===== src/rtl/irq_controller.sv =====
// Interrupt controller: rising-edge pending latch, software mask, priority select, irq/ack/EOI.
// Optional rotating priority when IRQC_ROUND_ROBIN_EN is defined.
module irq_controller #(
  parameter int unsigned NUM_SRC = 8,
  parameter logic [15:0] BASE    = 16'd980
) (
  input  logic               clk,
  input  logic               rst_n,
  input  logic [NUM_SRC-1:0] src,
  input  logic [15:0]        addr,
  input  logic               we,
  input  logic [7:0]         din,
  output logic [7:0]         dout,
  output logic               irq,
  output logic [2:0]         vec,
  input  logic               irq_ack,
  input  logic               eoi
);

  typedef enum logic [1:0] {StIdle, StReq, StSvc} state_e;

  // Internal registers are 8 wide; bits at or above NUM_SRC are forced to zero.
  localparam logic [7:0] ValidMask = 8'((9'd1 << NUM_SRC) - 9'd1);

  state_e      state_q;
  logic [7:0]  src_ext, src_q;
  logic [7:0]  pend_q, pend_d, mask_q, mask_d;
  logic [7:0]  pend_set, pend_clr, elig, vec_oh, stat;
  logic [15:0] offset;
  logic [1:0]  reg_sel;
  logic        hit, wr_pend, wr_mask, wr_cmd;
  logic        ack_take, eoi_any, req_live;
  logic [2:0]  sel, stat_rr;

  always_comb begin
    src_ext              = '0;
    src_ext[NUM_SRC-1:0] = src;
  end

  assign offset  = addr - BASE;
  assign hit     = (addr >= BASE) && (offset < 16'd4);
  assign reg_sel = offset[1:0];
  assign wr_pend = hit && we && (reg_sel == 2'd0);
  assign wr_mask = hit && we && (reg_sel == 2'd1);
  assign wr_cmd  = hit && we && (reg_sel == 2'd3);

  assign vec_oh   = 8'd1 << vec;
  assign ack_take = (state_q == StReq) && irq_ack;
  assign eoi_any  = eoi || (wr_cmd && din[0]);

  // Set beats clear: a fresh edge survives a same-cycle W1C or ack-clear.
  assign pend_set = src_ext & ~src_q;
  assign pend_clr = (wr_pend ? din : 8'd0) | (ack_take ? vec_oh : 8'd0);
  assign pend_d   = ((pend_q & ~pend_clr) | pend_set) & ValidMask;
  assign mask_d   = wr_mask ? (din & ValidMask) : mask_q;

  // Withdrawal looks at next-state PEND/MASK so irq drops on the same edge the write lands.
  assign req_live = |(pend_d & mask_d & vec_oh);
  assign elig     = pend_q & mask_q;

`ifdef IRQC_ROUND_ROBIN_EN
  logic [2:0] rr_q, rr_nxt;
  logic [3:0] vec_inc;

  always_comb begin
    logic [3:0] idx;
    logic       found;
    sel   = '0;
    found = 1'b0;
    idx   = '0;
    for (int i = 0; i < NUM_SRC; i++) begin
      idx = {1'b0, rr_q} + 4'(i);
      if (idx >= 4'(NUM_SRC)) idx = idx - 4'(NUM_SRC);
      if (!found && elig[idx[2:0]]) begin
        sel   = idx[2:0];
        found = 1'b1;
      end
    end
  end

  assign vec_inc = {1'b0, vec} + 4'd1;
  assign rr_nxt  = (vec_inc >= 4'(NUM_SRC)) ? 3'd0 : vec_inc[2:0];

  always_ff @(posedge clk) begin
    if (!rst_n) begin
      rr_q <= '0;
    end else if ((state_q == StSvc) && eoi_any) begin
      rr_q <= rr_nxt;
    end
  end

  assign stat_rr = rr_q;
`else
  always_comb begin
    sel = '0;
    for (int i = NUM_SRC - 1; i >= 0; i--) begin
      if (elig[i]) sel = 3'(i);
    end
  end

  assign stat_rr = 3'd0;
`endif

  assign stat = {(state_q == StSvc), stat_rr, 1'b0, vec};

  always_ff @(posedge clk) begin
    if (!rst_n) begin
      src_q  <= '0;
      pend_q <= '0;
      mask_q <= '0;
    end else begin
      src_q  <= src_ext;
      pend_q <= pend_d;
      mask_q <= mask_d;
    end
  end

  always_ff @(posedge clk) begin
    if (!rst_n) begin
      state_q <= StIdle;
      irq     <= 1'b0;
      vec     <= '0;
    end else begin
      case (state_q)
        StIdle: begin
          if (|elig) begin
            state_q <= StReq;
            irq     <= 1'b1;
            vec     <= sel;
          end
        end
        StReq: begin
          if (irq_ack) begin
            state_q <= StSvc;
            irq     <= 1'b0;
          end else if (!req_live) begin
            state_q <= StIdle;
            irq     <= 1'b0;
          end
        end
        StSvc: begin
          if (eoi_any) state_q <= StIdle;
        end
        default: begin
          state_q <= StIdle;
          irq     <= 1'b0;
        end
      endcase
    end
  end

  // Registered read port; off-window addresses leave dout untouched.
  always_ff @(posedge clk) begin
    if (!rst_n) begin
      dout <= '0;
    end else if (hit) begin
      case (reg_sel)
        2'd0:    dout <= pend_q;
        2'd1:    dout <= mask_q;
        2'd2:    dout <= stat;
        default: dout <= 8'd0;
      endcase
    end
  end

endmodule


===== config.mk =====
export PLATFORM = asap7
export DESIGN_NAME = irq_controller
export DESIGN_NICKNAME = d
export VERILOG_FILES = /design/src/rtl/irq_controller.sv
export SDC_FILE = /design/constraint.sdc
export NUM_CORES = 1
export LEC_CHECK = 0
export ABC_AREA = 1
export CAP_MARGIN = 0
export CORE_ASPECT_RATIO = 1.25
export CORE_MARGIN = 1
export CORE_UTILIZATION = 50
export CORNER = TC
export CTS_BUF_LIST = BUFx16f_ASAP7_75t_R
export CTS_CLUSTER_DIAMETER = 40
export DETAILED_ROUTE_END_ITERATION = 8
export DONT_BUFFER_PORTS = 1
export PLACE_DENSITY = 0.79
export SLEW_MARGIN = 20
export SYNTH_ARGS = -nofsm -noshare
export SYNTH_HDL_FRONTEND = slang
export SYNTH_SLANG_ARGS = --single-unit

===== constraint.sdc =====
# times in ps, capacitances in fF
create_clock -name clk -period 690 [get_ports clk]
set_clock_uncertainty 5 [all_clocks]
set_input_delay 172.5 -clock clk [delete_from_list [all_inputs] [get_ports clk]]
set_output_delay 172.5 -clock clk [all_outputs]
set_load 2 [all_outputs]

==> results of run 1 <==
## layer usage
layer  vias to the layer above  part of all wire
M1                        1061                 -
M5                           0             0.054
M7                           -                 0
M4                          22             0.098
M2                        1403              0.33
M3                         126              0.51
M6                           0                 0
## Yosys cell counts, drive strengths merged (2+ instances only)
| library cell | count | area share |
|---|---|---|
| INV | 71 | 0.085 |
| NAND2 | 41 | 0.10 |
| DFFHQN | 38 | 0.30 |
| AOI21 | 27 | 0.084 |
| OA21 | 25 | 0.068 |
| OAI21 | 23 | 0.071 |
| NOR2 | 21 | 0.055 |
| AND2 | 20 | 0.047 |
| AND3 | 13 | 0.030 |
| NAND3 | 11 | 0.050 |
| AO21 | 7 | 0.016 |
| BUF | 7 | 0.014 |
| AO22 | 6 | 0.021 |
| OR3 | 5 | 0.012 |
| OA211 | 4 | 0.012 |
| AO221 | 3 | 0.012 |
| AND4 | 2 | 0.0054 |
## layout make-up
type                       instances  area [µm²]  area share
inverter                          71       3.178     0.07777
multi-input combinational        213       22.77      0.5573
tap                               70       2.041     0.04995
clock buffer                       5       1.604     0.03924
sequential                        38       11.08      0.2711
clock inverter                     3      0.1895    0.004638
## state kept, by name, indices dropped and copies added (netlist names)
signal   cells
irq          1
dout         8
pend_q       8
src_q        8
vec          3
mask_q       8
state_q      2
## power breakdown
part	internal, mW	switching (mW)
logic	0.00672	0.00985
registers	0.0674	0.000850
clock network	0.0512	0.0278
## final timing paths
kind | startpoint | endpoint | slack [ps] | depth (start not counted)
setup / recovery | addr[0] | irq | 221 | 11
hold / removal | mask_q[4] | mask_q[4] | 68 | 3
setup reg to reg | vec[2] | irq | 362 | 12
hold reg to reg | mask_q[4] | mask_q[4] | 68 | 3
## worst register-to-register path: stages, from the launching register on
cell	delay (ps)
DFFHQNx1	74
INVx1	43
AND3x1	28
INVx1	15
OA21x2	27
OAI21x1	12
NAND2x1	18
NAND2x1	13
NAND2x1	16
NOR2x1	16
AOI21x1	18
OAI21x1	13
AOI21x1	13
## per-stage QoR
| step | utilization | power [mW] |
|---|---|---|
| floorplan | - | 0.08592 |
| global placement | 0.5355 | 0.08615 |
| detailed placement | 0.5355 | 0.08636 |
| CTS | 0.5600 | 0.1649 |
| global route | 0.5600 | 0.1677 |
| finish | 0.5600 | 0.1639 |
## cells by family after synthesis
logic type / share of synthesized area
flops: 0.2951
buf+inv: 0.09825
xor+xnor: 0.004272
simple gates: 0.3014
compound gates: 0.3010
==> results.md, run 1 <==
* Status: finished, final reports clean
* Synth unique cells at 27
* GR Util M3 at 0.1748
* Tcrit/Tclk final at 0.6797
* Die height at 11.69 µm
* Clock latency at the later pin of the worst-skew pair at 40 ps
* N_diodes at 0
* Max-cap violations at 0
* Min cycle time layout at 469.0 ps
* CP max-delay cell: INVx1
* M2 Wirelength at 232 µm
* Final setup viols at 0
* Num CTS Buffers at 5
* Critical path arrival at 493 ps
* Top Family by Delay on Critical Path: simple AND/OR/NAND/NOR gates
* M4 global-route usage at 0.03291
* Vias at 2612
* CP Launch Type: primary input
* Placed Cells at 392
* Via/cell ratio at 6.530
* Pin slew with the least headroom to its limit at 153.4 ps
* Hold crit path type: register to register
* Maximum clock rate at 2132 MHz
* Fin. max-slew vios at 0
* Share of post-route cells with drive strength above 1 at 0.2152
* M3 wire length at 361 µm
* Slowest stage delay, CP at 82 ps
* Starting Density at 0.5145
* Peak supply drop at 1.391 mV
* Critical path class: primary input to register
* Post-synth net total at 366
* Vias in the first global route at 2624
* M2 Use GR at 0.1411
* M4 WL at 69 µm
* Worst EP required at 714 ps
* FFs w/ async S/R, synth at 0
* Final setup TNS at 0 ps
* Initial DRT Pass Iterations at 3
* Tot GR Track Use at 0.07875
* Detailed-route DRC error count at 0
* Pwr Density at 4010 nW/µm²
* # IOs at 49
* Nets at 366
* Slew headroom at 0.5207
* WP buf/inv at 2
* Hold_buf cts at 0
* Yosys reg bits at 38
* Mean Syn Cell Area at 0.1141 µm²
* Routed wire length at 702 µm
* CTS tree: built
* Worst hold slack at 68.23 ps
* CTS Root Buffer Type: BUFx16f
* Gpl congestion at 0.5723
* Pleak at 34.36 nW
* Placed Area at 39.07 µm²
* Worst setup EP type: register
* Synthesized area at 37.54 µm²
* Row Count at 35
* Critical Path Fanout Max at 17
* DR WL/cell at 1.755 µm
* Fill count at 408
* Grt total ovfl at 0
* DP HPWL at 573.7 µm
* Total die area at 114.0 µm²
* Initial drt markers at 28
* Pin count of the biggest net entering global routing at 28
* Critical path cell sequence: INVx1 -> NOR2x1 -> INVx1 -> OAI21x1 -> AOI21x1 -> NAND2x1 -> NAND2x1 -> NOR2x1 -> AOI21x1 -> OAI21x1 -> AOI21x1
* CTS max path bufs at 2
* Post-synthesis cell count at 329
* # Post-CTS Setup Buffers at 0
* Final critical-path setup slack at 221.0 ps
* Post-Layout Cell Count at 400
* Sequential fraction of the synthesis area at 0.2951
* H-tree levels at 2
* CTS Sinks at 38
* Highest-count cells in the layout ignoring fill and taps: INVx1, DFFHQNx1, NAND2x1, AOI21x1, OA21x2
* Post-route ant nets at 0
* Most common cell type on the critical path: AOI21x1
* Most common cell after layout, fill and taps aside: INVx1
* Fin. Hold Viols at 0
* Global-route wire length before repair at 1146 µm
* Global route hottest layer: M3
* Core Box Area at 72.97 µm²
* P&R area growth vs syn at 8.853%
* RSZ-0062 raised after global routing: false
* Clk slew on worst S/H paths at 10 ps
* Synth Warn # at 1
* Port Buf Inserts at 0
* Die W at 9.750 µm
* Dpl ws at 191.6 ps
* PostCTS Resize Cnt at 0
* Design area at 40.87 µm²
* Most used DFF post-synth: DFFHQNx1
No activity file was read; power rests on OpenSTA's default activity.
==> inputs of run 2 (changes only) <==
--- a/config.mk
+++ b/config.mk
@@ -5,7 +5,7 @@
 export SDC_FILE = /design/constraint.sdc
 export NUM_CORES = 1
 export LEC_CHECK = 0
-export ABC_AREA = 1
+export ABC_AREA = 0
 export CAP_MARGIN = 0
 export CORE_ASPECT_RATIO = 1.25
 export CORE_MARGIN = 1
==> constraint.sdc (replaced) <==
# times in ps, capacitances in fF
create_clock -name clk -period 440 [get_ports clk]
set_clock_uncertainty 5 [all_clocks]
set_input_delay 110 -clock clk [delete_from_list [all_inputs] [get_ports clk]]
set_output_delay 110 -clock clk [all_outputs]
set_load 2 [all_outputs]
==> run 2 against run 1 <==
Routed wire length decreased by 0.85%. Synthesized area down 8.4%. Final area decreased by 8.5%. Setup slack got worse by 180 ps. Total power grew 52%. Via count shrank 2.2%.
==> results.md, run 2 <==
* Reg area at 11.08 µm²
* Starting Density at 0.5100
* # IOs at 49
* Global route hottest layer: M3
* Dpl ws at 10.15 ps
* FFs w/ async S/R, synth at 0
* Simple-gate share of the synthesized area at 0.2977
* Clk slew on worst S/H paths at 11 ps
* Maximum clock rate at 2527 MHz
* Nets at 320
* Global-route wire length before repair at 1093 µm
* CP max-delay cell: OR5x1
* M2 Use GR at 0.1547
* Most common cell in the netlist: INVx1
* Fill count at 355
* Pin slew with the least headroom to its limit at 80.69 ps
* Reg2reg start: vec[2]
* Gpl congestion at 0.5553
* Grt total ovfl at 0
* Row Count at 34
* Reg-to-reg slack, setup at 100 ps
* Tcrit/Tclk final at 0.8993
* Pin count of the biggest net entering global routing at 42
* CTS tree: built
* M4 global-route usage at 0.03888
* Worst EP required at 469 ps
* DP HPWL at 558.4 µm
* Status: finished, final reports clean
* Initial DRT Pass Iterations at 3
* Post-route ant nets at 0
* Post-synthesis adder-cell area fraction at 0
* Yosys reg bits at 38
* FF-to-FF path depth at 7
* Synth area leader: DFFHQNx1
* N_diodes at 0
* Sequential fraction of the synthesis area at 0.3223
* CP Launch Type: primary input
* Synth unique cells at 33
* Mean Syn Cell Area at 0.1206 µm²
* Post-synthesis xor/xnor area fraction at 0
* Post-synth net total at 322
* Worst hold slack at 68.42 ps
* Initial drt markers at 22
* Min cycle time layout at 395.7 ps
* Share of post-route cells with drive strength above 1 at 0.3169
* Placed Area at 35.65 µm²
* Top cells by count, synth: INVx1, DFFHQNx1, AND2x2, OA211x2, NAND2x1
* Worst setup EP type: register
* Slew headroom at 0.7479
* Port Buf Inserts at 0
* Crit. Startpoint: addr[6]
* Critical path class: primary input to register
* Critical path cell sequence: OA211x2 -> AO32x1 -> OR2x2 -> OR5x1 -> AO32x1 -> AO33x2 -> OR4x1 -> AO22x2
* Total power at 0.2489 mW
* Pwr Density at 6654 nW/µm²
* H-tree levels at 2
* Synthesized area at 34.38 µm²
* Critical path endpoint: state_q[0]
* Post-synth top area share at 0.3223
* Final critical-path setup slack at 44.29 ps
* Fin. max-slew vios at 0
* Hold depth at 1
* Via/cell ratio at 7.256
* Vias at 2554
* Most common cell after layout, fill and taps aside: INVx1
* Hold crit path type: primary input to register
* Detailed-route DRC error count at 0
* Tot GR Track Use at 0.08293
* CTS max path bufs at 2
* Routed wire length at 696 µm
* Final setup TNS at 0 ps
* RSZ-0062 raised after global routing: false
* DR WL/cell at 1.977 µm
* Core Box Area at 67.42 µm²
* Vias in the first global route at 2384
* CTS Sinks at 38
* Compound-Gate Fraction of Synth Area at 0.2892
* Num CTS Buffers at 5
* Area taken by multi-input logic gates at 20.18 µm²
* Most used DFF post-synth: DFFHQNx1
* Pleak at 33.93 nW
* Synth top area cells: DFFHQNx1, AND2x2, OA211x2, INVx1, AOI21x1
* Die height at 11.27 µm
* RR Endpoint: state_q[0]
* Largest family of logic cells by synthesized area: simple AND/OR/NAND/NOR gates
* Peak supply drop at 2.185 mV
* Total die area at 106.1 µm²
* Critical Path Fanout Max at 11
* PostCTS Resize Cnt at 0
* Clock latency at the later pin of the worst-skew pair at 40 ps
* Most common cell type on the critical path: AO32x1
* P&R area growth vs syn at 8.820%
* Hold_buf cts at 0
* Slowest stage delay, CP at 55 ps
* Highest-count cells in the layout ignoring fill and taps: INVx1, DFFHQNx1, AND2x2, OA211x2, NAND2x1
* # Post-CTS Setup Buffers at 0
* Final setup viols at 0
* Max-cap violations at 0
* Post-synthesis cell count at 285
* Fin. Hold Viols at 0
* CTS Root Buffer Type: BUFx16f
* Critical path arrival at 425 ps
* Design area at 37.41 µm²
* GR Util M3 at 0.1740
* Synth Warn # at 1
* Die W at 9.416 µm
==> run 2: changes by cell type after synthesis, sizes merged, moves of 10 or more <==
cell,before,now
AND2,20,32
AOI21,27,14
INV,71,41
NAND2,41,18
NAND3,11,1
NOR2,21,8
OA21,25,6
OA211,4,21
OAI21,23,5
OR5,0,10
==> run 2: worst min-delay path by stage <==
stage          startpoint         end  slack [ps]
6_report           src[3]    src_q[3]          68
5_1_grt            src[3]    src_q[3]          66
4_1_cts             rst_n  state_q[1]          69
3_5_place_dp     src_q[3]   pend_q[3]          71
3_3_place_gp     src_q[6]   pend_q[6]          71
2_1_floorplan    src_q[3]   pend_q[3]          66
==> run 2: logic make-up (layout without fill, tap and decap cells) <==
kind of cell,after synthesis,in the layout
AO/OA/AOI/OAI,81,81
buffers and inverters,57,56
flip-flops,38,38
AND/OR/NAND/NOR,109,109
==> run 2: critical path, delay by kind of cell <==
| kind | cells | cell delay [ps] |
|---|---|---|
| AO/OA/AOI/OAI | 5 | 177 |
| AND/OR/NAND/NOR | 3 | 136 |
==> run 2: final cells by class <==
type | count | area share
Multi-Input combinational cell | 190 | 0.5394
Sequential cell | 38 | 0.2962
Tap cell | 68 | 0.05300
Inverter | 41 | 0.04793
Clock buffer | 5 | 0.04287
Timing Repair Buffer | 7 | 0.01637
Clock inverter | 3 | 0.004287
==> run 2: metal layers <==
layer | wire length [µm] | part of all wire | up-vias
M6 | 0 | 0 | 0
M2 | 226 | 0.32 | 1336
M5 | 39 | 0.056 | 0
M1 | - | - | 1013
M3 | 343 | 0.49 | 175
M7 | 0 | 0 | -
M4 | 87 | 0.13 | 30
==> run 2: report_power, final <==
group          internal [mW]  switching, mW
clock                 0.0800         0.0422
combinational        0.00961        0.00902
sequential             0.106        0.00217
total                  0.195         0.0534
==> run 2: per-stage QoR <==
stage	util	instances
2_1_floorplan	-	285
3_3_place_gp	0.5288	344
3_5_place_dp	0.5288	344
4_1_cts	0.5549	352
5_1_grt	0.5549	352
6_report	0.5549	352
